`config.mk`:
```
export PLATFORM = ihp-sg13g2
export DESIGN_NAME = piso_serializer
export DESIGN_NICKNAME = d
export VERILOG_FILES = /design/src/rtl/piso_serializer.sv
export SDC_FILE = /design/constraint.sdc
export NUM_CORES = 1
export LEC_CHECK = 0
export BUFFER_PORTS_ARGS = -buffer_cell sg13g2_buf_2
export CAP_MARGIN = 15
export CORE_AREA = 18 18 81 84
export DETAILED_ROUTE_END_ITERATION = 7
export DIE_AREA = 0 0 99 102
export SYNTH_ARGS = -nofsm -noshare
export SYNTH_HDL_FRONTEND = slang
export SYNTH_SLANG_ARGS = --single-unit
```
`constraint.sdc`:
```
create_clock -name clk -period 1 [get_ports clk]
set_input_delay 0.1 -clock clk [delete_from_list [all_inputs] [get_ports clk]]
set_output_delay 0.1 -clock clk [all_outputs]
set_load 0.03 [all_outputs]
```
`src/rtl/piso_serializer.sv`:
```
`timescale 1ns/1ps
// Parallel-in / serial-out stage: accepts an n-bit word over a valid/ready load
// handshake, shifts it out LSB first, then pulses done. Define PISO_PARITY_EN to
// append the even-parity bit of the latched word after the data bits.
module piso_serializer #(
  parameter int n = 8
) (
  input  logic         clk,
  input  logic         rst,
  input  logic         en,
  input  logic         load_valid,
  output logic         load_ready,
  input  logic [n-1:0] d,
  output logic         ser_out,
  output logic         ser_valid,
  output logic         busy,
  output logic         done,
  output logic [1:0]   dbg_state
);

  localparam int cnt_n = (n > 2) ? $clog2(n) : 1;
  localparam logic [cnt_n-1:0] CNT_LAST = cnt_n'(n - 1);

  // Handshake: a word transfers on a posedge where load_valid && load_ready;
  // load_ready is high only in IDLE and only while en is high.
  typedef enum logic [1:0] {
    IDLE  = 2'd0,
    SHIFT = 2'd1,
    DONE  = 2'd2
`ifdef PISO_PARITY_EN
    ,PAR  = 2'd3
`endif
  } state_t;

  state_t           state_q;
  logic [n-1:0]     shreg_q;
  logic [cnt_n-1:0] cnt_q;
`ifdef PISO_PARITY_EN
  logic             par_q;
`endif

  always_ff @(posedge clk or negedge rst) begin
    if (!rst) begin
      state_q <= IDLE;
      shreg_q <= '0;
      cnt_q   <= '0;
`ifdef PISO_PARITY_EN
      par_q   <= 1'b0;
`endif
    end else if (en) begin
      case (state_q)
        IDLE: begin
          if (load_valid) begin
            shreg_q <= d;
            cnt_q   <= '0;
`ifdef PISO_PARITY_EN
            par_q   <= ^d;
`endif
            state_q <= SHIFT;
          end
        end
        SHIFT: begin
          shreg_q <= {1'b0, shreg_q[n-1:1]};
          // cnt saturates at n-1 so it never wraps; the next accept clears it.
          if (cnt_q == CNT_LAST) begin
`ifdef PISO_PARITY_EN
            state_q <= PAR;
`else
            state_q <= DONE;
`endif
          end else begin
            cnt_q <= cnt_q + 1'b1;
          end
        end
`ifdef PISO_PARITY_EN
        PAR:  state_q <= DONE;
`endif
        DONE:    state_q <= IDLE;
        default: state_q <= IDLE;
      endcase
    end
  end

  // All outputs decode from registers; only load_ready sees an input (en).
  always_comb begin
    load_ready = en && (state_q == IDLE);
    done       = (state_q == DONE);
    ser_valid  = 1'b0;
    ser_out    = 1'b0;
    if (state_q == SHIFT) begin
      ser_valid = 1'b1;
      ser_out   = shreg_q[0];
    end
`ifdef PISO_PARITY_EN
    if (state_q == PAR) begin
      ser_valid = 1'b1;
      ser_out   = par_q;
    end
`endif
    busy      = ser_valid;
    dbg_state = state_q;
  end

endmodule

```
# == Word level (Yosys, flattened, before mapping) ==
# Cells that the tools add are included.
# op_classes
eq_ne,6
n_bitwise,0
div,0
mux,10
order_cmp,0
shift,0
n_mul,0
n_reduce_logical,6
addsub,1
# op_table
operator,count
$pmux 8 s2,1
$mux 8,1
$mux 3,2
$ne 2x2->1 const B,3
$pmux 3 s2,1
$reduce_and 3->1,2
$mux 2,2
$pmux 2 s2,1
$reduce_and 4->1,1
$add 3x1->3 const B,1
$eq 3x3->1 const B,1
$eq 2x1->1 const B,1
$eq 2x2->1 const B,1
$logic_not 2->1,1
$mux 1,2
$reduce_bool 2->1,1
$logic_and 1x1->1,1
# totals
wordCells,26
latchBits,0
ram_bits,0
input_bits,12
mem_bits_ro,0
register_bits,13
memories,0
out_inout_bits,7

# == Longest topological paths before layout ==
# Gate-level depths: netlist (run 1).
# depth
ltp_word,3
depth_mapped,5

# == Worst setup path after synthesis (run 1) ==
# No wires, ideal clock.
# synth_path
path_kind,reg-to-output
startpoint,register state_q[0] (netlist: dbg_state[0])
endpoint,output port ser_out
path_buffers,1
path_stages_with_launch,5
required_ns,0.900
slack_ns,-0.020
t_arrival_ns,0.920
cell_sequence,dfrbpq_1 nand2b_1 buf_2 inv_1 and2_1
# synth_via
elab_chain_len,2
# synth_lines
item,line,text
"start, declared",35,state_t state_q;
"start signal, assigned",44,state_q <= IDLE;
"start signal, assigned",59,state_q <= SHIFT;
"start signal, assigned",69,state_q <= DONE;
$eq 2x1->1,90,if (state_q == SHIFT) begin
$mux 1,90,
"end, declared",14,"output logic ser_out,"
# No other way between the ends.

# == Worst setup path in the final report (run 1) ==
# layout_path
startpoint,register state_q[1] (netlist: dbg_state[1])
endpoint,register shreg_q[6]
# layout_via
elab_chain_len,3
# layout_lines
item,line,text
$eq 2x1->1 or $logic_not 2->1 (tied branches),51,case (state_q)
$reduce_bool 2->1 (no source line) or $ne 2x2->1 (tied branches),--,
$reduce_and 3->1 (no source line),--,
"end signal, assigned",63,"shreg_q <= {1'b0, shreg_q[n-1:1]};"
"end, declared",36,logic [n-1:0] shreg_q;
# Several ways; a longest one is shown, not always the timed one.
# A chain may end at the register's enable or synchronous reset.

==> metrics.txt, run 1 <==
DR vias/cell=~5.3; Hold Path Class=in2reg; Post-synth top cells=mux2_1, dfrbpq_1, o21ai_1, nand2_1, nand3_1; layout cell share with drive strength beyond 1=between 30% and 40%; Max Fclk=1073 MHz; # diodes=0; fin nets=100; CTS H-Tree Depth=1; global-route wire length before repair=3232 µm; # IOs=19; crit share post-route=a little over 90%; initial detailed-routing violation count=56; Peak VDD IR=between 7 and 8 mV; largest net degree at the start of global routing=9; initial antenna violation count=0; worst skew pair latency=about 0.17 ns; crit-path max cell delay=0.22 ns; Num CTS Buffers=3; max-fanout violation count=0; Clock Skews=0.001508 ns; count of pins over their slew limit=0; Synth Net Count=73; GR Util All Layers=under 10%; Die Area=just over 0.01 mm²; wire length per cell=approximately 23 µm; vias in the first global route=509; post-layout util=35.48%; clock net sink count=13; Slew Limit Headroom=between 90% and 100%; syn avg cell area=19.66 µm²; Netlist cell types=18; dominant synthesized flop cell=dfrbpq_1; critical path fanouts, max=8; final instance area=between 0.001 and 0.0015 mm²; routed vias=approximately 460; Max clock buf depth=2; Area growth, synth to finish=18.61%; Tapcells=0; RSZ-0062 raised after global routing=no; highest-delay cell along the critical path=dfrbpq_2; crit path kind=reg2reg; CTS tree=done; DRC Markers=0; Core Rows=17; die height=just over 100 µm; Yosys top cell by area=dfrbpq_1; top-count cell post-synth=mux2_1; Port Buffers=18; Pre-antenna DRT Iters=4; RD Place Congestion=0.4825; Starting Density=between 20% and 30%; routed wire length=2014 µm; #FFs+latches synth=13; Final setup viols=0; Synth Instances=about 60; Worst Tran Pin Value=approximately 0.17 ns; Seq/Total Area, Yosys=53.10%; Congestion Overflow GR=0; antenna viol nets, final=0; Leak Pwr=~170 nW; area share of the largest cell type after synthesis=between 50% and 60%; Final Hold Violating Endpoints=0; HPWL after DPL=between 1500 and 2000 µm; PD cells=roughly 1100 mW/mm²; WP data required=approximately 1.1 ns; max_cap viols=0; Clk pin slew, worst setup/hold paths=roughly 0.070 ns; CP arrival=just under 1 ns; critical-path cell list=nand2b_2, or2_2, buf_2, mux2_1; Syn. warnings=1; Final Total Pwr=1.514 mW; Mapped Area=~0.0012 mm²; synth top area cells=dfrbpq_1, mux2_1, o21ai_1; core area=between 0.004 and 0.005 mm²; CP startpoint kind=register; CP endpoint kind=register; chip width=99 µm; Setup TNS Final=0 ns; Root Buffer=buf_2; minimum clock period after layout=0.9319 ns; status=completed; Cell Area, Placed=0.001364 mm²; Post-CTS Hold Buffers=0
-- sequential cells by signal (all words and copies together) (netlist names) --
name,flops
cnt_q,3
dbg_state,2
shreg_q,8
-- cells by family (layout without fill, tap and decap cells) --
| family | Yosys count | after routing | share of synthesized area, % |
|---|---|---|---|
| AO/OA/AOI/OAI | 9 | 9 | 6.956 |
| buffers and inverters | 6 | 32 | 4.690 |
| flip-flops | 13 | 13 | 53.10 |
| multiplexers | 14 | 14 | 21.18 |
| AND/OR/NAND/NOR | 19 | 19 | 14.07 |
-- path summary, 6_finish.rpt --
kind | slack (ns) | end | cells after the start | start
max | 0.07 | shreg_q[6] | 4 | dbg_state[1]
min | 0.09 | dbg_state[0] | 2 | en
max reg2reg | 0.07 | shreg_q[6] | 4 | dbg_state[1]
min reg2reg | 0.29 | shreg_q[7] | 2 | shreg_q[7]
max in group asynchronous | 0.65 | shreg_q[4] | 2 | rst
min in group asynchronous | 0.16 | dbg_state[0] | 1 | rst
-- power breakdown --
group	internal (mW)	switching [mW]
clock	0.0633	0.101
sequential	0.928	0.0865
combinational	0.192	0.143
-- worst max-delay path, delay by kind of cell (launching register included) --
family / cells / cell delay [ns]
flip-flops: 1 / 0.22
AND/OR/NAND/NOR: 2 / 0.30
multiplexers: 1 / 0.15
buffers and inverters: 1 / 0.14
-- timing repair --
item,CTS,global route
gates resized for setup,1,3
setup endpoints to repair,1,1
setup buffers,0,2
-- routing by layer --
layer   global-route usage, %  vias to the layer above  wire, µm
Metal1                      -                      271         -
Metal2                  7.945                      185      1205
Metal3                  4.199                        5       788
Metal4                      0                        0        20
Metal5                      0                        -         0
-- through the flow --
stage / setup slack, ns / hold slack (ns) / std cells
finish: 0.06807 / 0.08826 / 87
global route: 0.008300 / 0.07884 / 87
CTS: 0.00005879 / 0.08350 / 85
detailed placement: 0.06990 / 0.2744 / 81
global placement: 0.1173 / 0.2726 / 81
floorplan: 0.03987 / 0.1738 / 61
-- final cells by class --
class                           instances  area (µm²)
Multi-Input combinational cell         42       506.2
Clock buffer                            3       27.22
Clock inverter                          1       5.443
Timing Repair Buffer                   25       225.0
Inverter                                3       18.14
Fill cell                             265        2587
Sequential cell                        13       640.5
-- cell usage in the layout, fill, tap and decap left out, types with 2 or more instances in the layout --
cell type  count
inv_1          3
mux2_1        14
o21ai_1        7
nand2b_1       3
nor2_1         3
buf_2         23
nand2_1        4
buf_1          4
dfrbpq_2       2
dfrbpq_1      11
nand3_1        4
Power figures use the tool's default switching activity.
==> inputs of run 2 (changes only) <==
==> constraint.sdc (replaced) <==
create_clock -name clk -period 0.88 [get_ports clk]
set_input_delay 0.088 -clock clk [delete_from_list [all_inputs] [get_ports clk]]
set_output_delay 0.088 -clock clk [all_outputs]
set_load 0.03 [all_outputs]
==> run 2 against run 1 <==
Net effect:
- the run now ends with setup timing unresolved
- total power increased by 19%
- clock power up 12%
- critical path depth grew 1
==> metrics.txt, run 2 (same netlist as run 1, synthesis figures left out) <==
Leak Pwr=161.0 nW; core area=0.004010 mm²; fill cell count=between 200 and 300; PD cells=approximately 1100 mW/mm²; Root Buffer=buf_2; DP Cell Count=between 80 and 90; GR Util All Layers=3.390%; highest-delay cell along the critical path=dfrbpq_2; RD Place Congestion=just over 0.5; vias in the first global route=586; final instance area=approximately 0.0016 mm²; WL Metal4=roughly 4 µm; worst skew pair latency=between 0.15 and 0.2 ns; chip width=just under 100 µm; antenna viol nets, final=0; most frequent cells in the layout=buf_2, mux2_1, dfrbpq_1, o21ai_1; # diodes=0; max-fanout violation count=0; Slew Limit Headroom=about 94%; Setup TNS Final=-0.1162 ns; largest net degree at the start of global routing=9; RR Endpoint=shreg_q[4]; Hold Crit Start=en; crit-path max cell delay=roughly 0.20 ns; routed wire length=roughly 2200 µm; number of flip-flops in the largest register=8; WL Metal3=between 900 and 1000 µm; CP endpoint kind=output port; Max clock buf depth=2; clock net sink count=13; WL Metal2=1271 µm; crit share post-route=102.2%; most common cell after layout, fill and taps aside=buf_2; DRC Markers=0; violated checks=setup timing; DR vias/cell=5.479; CTS tree=done; # IOs=19; largest register by flop count=shreg_q; wire length per cell=23.40 µm; Final Total Pwr=roughly 1.8 mW; Port Buffers=18; WHS=0.07858 ns; Clk pin slew, worst setup/hold paths=about 0.070 ns; RSZ-0062 raised after global routing=yes; WP data required=~0.79 ns; initial detailed-routing violation count=38; Area growth, synth to finish=32.07%; die height=just over 100 µm; Starting Density=between 20% and 30%; WHS Path Cells=2; layout cell share with drive strength beyond 1=40.43%; Hold Path Class=in2reg; Clock Skews=0.003486 ns; Num CTS Buffers=3; Cell Area, Placed=~0.0014 mm²; Final setup viols=11; non-filler instance count after layout=94; critical path fanouts, max=2; Setup WS post-layout=-0.01971 ns; Post-CTS Hold Buffers=0; CP startpoint kind=register; Worst Tran Pin Value=0.1495 ns; reg2reg start=dbg_state[1]; routed vias=slightly above 500; Congestion Overflow GR=0; Die Area=between 0.01 and 0.015 mm²; count of pins over their slew limit=0; initial antenna violation count=0; max_cap viols=0; Top delay family on crit path=buffers and inverters; Final Hold Violating Endpoints=0; Peak VDD IR=between 8 and 9 mV; Pre-antenna DRT Iters=3; status=complete, but fails checks; Max Fclk=approximately 1100 MHz; CP arrival=between 0.8 and 0.9 ns; R2R setup slack=-0.02 ns; critical-path cell list=buf_2, nand2b_2, buf_8, nor2_2, buf_8; crit path kind=reg2out; r2r worst-path depth=5; Tapcells=0; CTS H-Tree Depth=1; most used cell, CP=buf_8; worst path bufs/invs=3; Core Rows=17; minimum clock period after layout=0.8997 ns; global-route wire length before repair=3744 µm; fin nets=between 100 and 150; Hold Path Sink=dbg_state[0]
==> run 2: cell count changes in the layout (fill, tap and decap cells not counted) <==
cell / previous run / this run
and2_2: 0 / 1
buf_8: 0 / 5
and2_1: 1 / 0
buf_4: 1 / 2
buf_1: 4 / 5
nand2b_2: 1 / 2
nor2_1: 3 / 2
inv_8: 0 / 1
nand2b_1: 3 / 2
nor2_2: 0 / 1
inv_2: 1 / 0
==> run 2: layout make-up <==
class | count | area (µm²) | area share [%]
sequential | 13 | 640.5 | 40.44
multi-input combinational | 42 | 517.1 | 32.65
timing repair buffer | 32 | 364.7 | 23.02
inverter | 3 | 29.03 | 1.833
clock buffer | 3 | 27.22 | 1.718
clock inverter | 1 | 5.443 | 0.3436
==> run 2: stage by stage <==
step / util, % / setup slack (ns)
after floorplan: - / -0.02823
after global placement: 34.93 / 0.08332
final: 39.50 / -0.01971
after global routing: 39.50 / -0.06345
after CTS: 39.14 / -0.01577
after detailed placement: 34.93 / 0.06077
==> run 2: how the worst max path moves through the flow <==
| stage | start | to | slack, ns | cells past startpoint |
|---|---|---|---|---|
| final | dbg_state[1] | load_ready | -0.02 | 5 |
| after global routing | dbg_state[1] | load_ready | -0.06 | 5 |
| after CTS | dbg_state[1] | load_ready | -0.02 | 5 |
| after detailed placement | dbg_state[1] | shreg_q[1] | 0.06 | 4 |
| after global placement | dbg_state[0] | ser_out | 0.08 | 5 |
| after floorplan | dbg_state[0] | ser_out | -0.03 | 4 |
==> run 2: what timing repair did <==
| action | in CTS | in global routing |
|---|---|---|
| setup buffers | 8 | 0 |
| endpoints found under the setup margin | 4 | 15 |
| gates resized for setup | 11 | 3 |
| pin swaps | 4 | 4 |
==> run 2: routing by layer <==
metal	vias to the layer above	part of all wire, %	track usage (%)
Metal5	-	0	0
Metal2	225	58	8.886
Metal4	0	0.18	0
Metal1	286	-	-
Metal3	4	42	5.054
==> run 2: report_power, final <==
group          switching [mW]  internal [mW]  total [mW]
clock network           0.113         0.0719       0.185
registers              0.0979           1.05        1.15
logic                   0.186          0.284       0.470
total                   0.397           1.41        1.81
==> run 2: worst reg2reg max path, stage by stage, from the launching register on <==
cell	delay [ns]
dfrbpq_2	0.20
buf_2	0.07
nand2b_2	0.12
or2_2	0.16
buf_8	0.10
mux2_1	0.13
==> inputs of run 3 (changes only) <==
--- a/config.mk
+++ b/config.mk
@@ -6,10 +6,11 @@
 export NUM_CORES = 1
 export LEC_CHECK = 0
 export BUFFER_PORTS_ARGS = -buffer_cell sg13g2_buf_2
-export CAP_MARGIN = 15
+export CAP_MARGIN = 30
 export CORE_AREA = 18 18 81 84
 export DETAILED_ROUTE_END_ITERATION = 7
 export DIE_AREA = 0 0 99 102
+export HOLD_SLACK_MARGIN = 0.12
 export SYNTH_ARGS = -nofsm -noshare
 export SYNTH_HDL_FRONTEND = slang
 export SYNTH_SLANG_ARGS = --single-unit
==> run 3 against run 2 <==
Net effect:
- the flow still finishes with violations (setup timing)
- total power rose by 0.94%
- sequential power barely moved
- core utilization rose by 1.9 points
- critical path depth did not move
- global-route usage rose by 0.19 points
- first-iteration DRC count rose by 37%
- clock power barely moved
- via count rose by 1.2%
- fmax rose by 0.19%
- setup slack improved by 0.0017 ns
- highest routed layer unchanged
==> metrics.txt, run 3 (same netlist as run 1, synthesis figures left out) <==
logic gate share of total power=between 20% and 30%; vias in the first global route=roughly 610; number of flip-flops in the largest register=8; CP startpoint kind=register; Clk pin slew, worst setup/hold paths=0.08 ns; Num CTS Buffers=3; max-fanout violation count=0; largest register by flop count=shreg_q; most frequent cells in the layout=buf_2, mux2_1, dfrbpq_1, o21ai_1, buf_8; core area=between 0.004 and 0.005 mm²; Worst Setup SP=dbg_state[1]; Die Area=a little over 0.01 mm²; die height=about 100 µm; CTS H-Tree Depth=1; Root Buffer=buf_2; layout cell share with drive strength beyond 1=approximately two fifths; clock net sink count=13; RSZ-0062 raised after global routing=yes; R2R setup slack=-0.01 ns; Hold Path Class=in2reg; violated checks=setup timing; Area growth, synth to finish=38.43%; Pint=about 1.4 mW; DP Cell Count=approximately 80; status=complete, but fails checks; antenna viol nets, final=0; sw frac=22.18%; WP data required=about 0.79 ns; DR vias/cell=between 5 and 6; initial antenna violation count=0; Post-CTS Hold Buffers=4; wire length per cell=24.16 µm; Final Hold Violating Endpoints=0; CP endpoint kind=output port; Congestion Overflow GR=0; fill cell count=260; minimum clock period after layout=approximately 0.90 ns; CTS tree=done; critical path fanouts, max=2; most common cell after layout, fill and taps aside=buf_2; Core Rows=17; post-layout util=41.40%; routed vias=roughly 520; crit path kind=reg2out; area occupied by multi-input gates=approximately 520 µm²; chip width=about 99 µm; Port Buffers=18; global-route wire length before repair=between 3000 and 4000 µm; Starting Density=between 20% and 30%; Psw=around 0.40 mW; crit path to=load_ready; initial detailed-routing violation count=52; # IOs=19; Tapcells=0; Max clock buf depth=2; Pre-antenna DRT Iters=4; GR Util All Layers=3.577%; RR Endpoint=shreg_q[4]; Worst Tran Pin Value=0.1558 ns; max_cap viols=0; Clock Skews=between 0.006 and 0.007 ns; PD cells=approximately 1100 mW/mm²; Final setup viols=11; reg2reg start=dbg_state[1]; CP arrival=just over 0.8 ns; Max Fclk=between 1000 and 1500 MHz; fin nets=111; register share of total power=a little over three fifths; Setup WS post-layout=-0.01799 ns; worst skew pair latency=between 0.15 and 0.2 ns; Peak VDD IR=6.265 mV; Final Total Pwr=1.824 mW; Slew Limit Headroom=a little over nine tenths; DRC Markers=0; clock share of power=between 10% and 20%; Storage cell area=between 600 and 700 µm²; largest net degree at the start of global routing=9; r2r worst-path depth=5; # diodes=0; count of pins over their slew limit=0; non-filler instance count after layout=98; RD Place Congestion=approximately 0.5; Leak Pwr=roughly 160 nW; Setup TNS Final=-0.09342 ns; routed wire length=between 2000 and 2500 µm; WHS Path Cells=3; crit share post-route=102.0%
## run 3: worst min path at each step
stage	start	endpoint	slack [ns]
after floorplan	en	dbg_state[0]	0.16
after global placement	en	dbg_state[0]	0.27
after detailed placement	en	dbg_state[0]	0.26
after CTS	en	dbg_state[1]	0.12
after global routing	en	dbg_state[1]	0.12
final	en	dbg_state[1]	0.12
## run 3: repair_timing
item | 4_1_cts | 5_1_grt
setup buffers | 8 | 0
resized for setup | 11 | 5
setup endpoints to repair | 4 | 15
endpoints found under the hold margin | 2 | 1
pin swaps | 4 | 4
## run 3: power by group through the flow
stage	registers [mW]	clock network [mW]	logic, mW
finish	1.15	0.188	0.484
detailed placement	1.17	0	0.390
global placement	1.17	0	0.383
floorplan	1.15	0	0.282
global route	1.17	0.214	0.527
CTS	1.15	0.194	0.475
## run 3: per-stage QoR
| stage | instance area, µm² | hold WS (ns) | setup WS (ns) |
|---|---|---|---|
| floorplan | 1208 | 0.1618 | -0.02823 |
| finish | 1660 | 0.1244 | -0.01799 |
| detailed placement | 1401 | 0.2633 | 0.06077 |
| global placement | 1401 | 0.2678 | 0.08332 |
| CTS | 1635 | 0.1210 | -0.01511 |
| global route | 1660 | 0.1197 | -0.05996 |
## run 3: area by class of cell
class / instances / area share, %
Clock buffer: 3 / 1.639
Inverter: 3 / 1.311
Multi-Input combinational cell: 42 / 31.37
Sequential cell: 13 / 38.58
Timing Repair Buffer: 36 / 26.78
Clock inverter: 1 / 0.3279
## run 3: worst max-delay path, cell delays in order (launching register included)
cell and delay, ns:
dfrbpq_2 0.20, buf_2 0.07, nand2b_2 0.11, buf_8 0.08
nor2_2 0.07, buf_8 0.10
## run 3: layer usage
metal | vias to the layer above | global-route usage [%] | wire length [µm] | share of wire (%)
Metal2 | 225 | 9.826 | 1442 | 61
Metal5 | - | 0 | 0 | 0
Metal1 | 294 | - | - | -
Metal3 | 2 | 4.980 | 912 | 39
Metal4 | 0 | 0 | 13 | 0.55
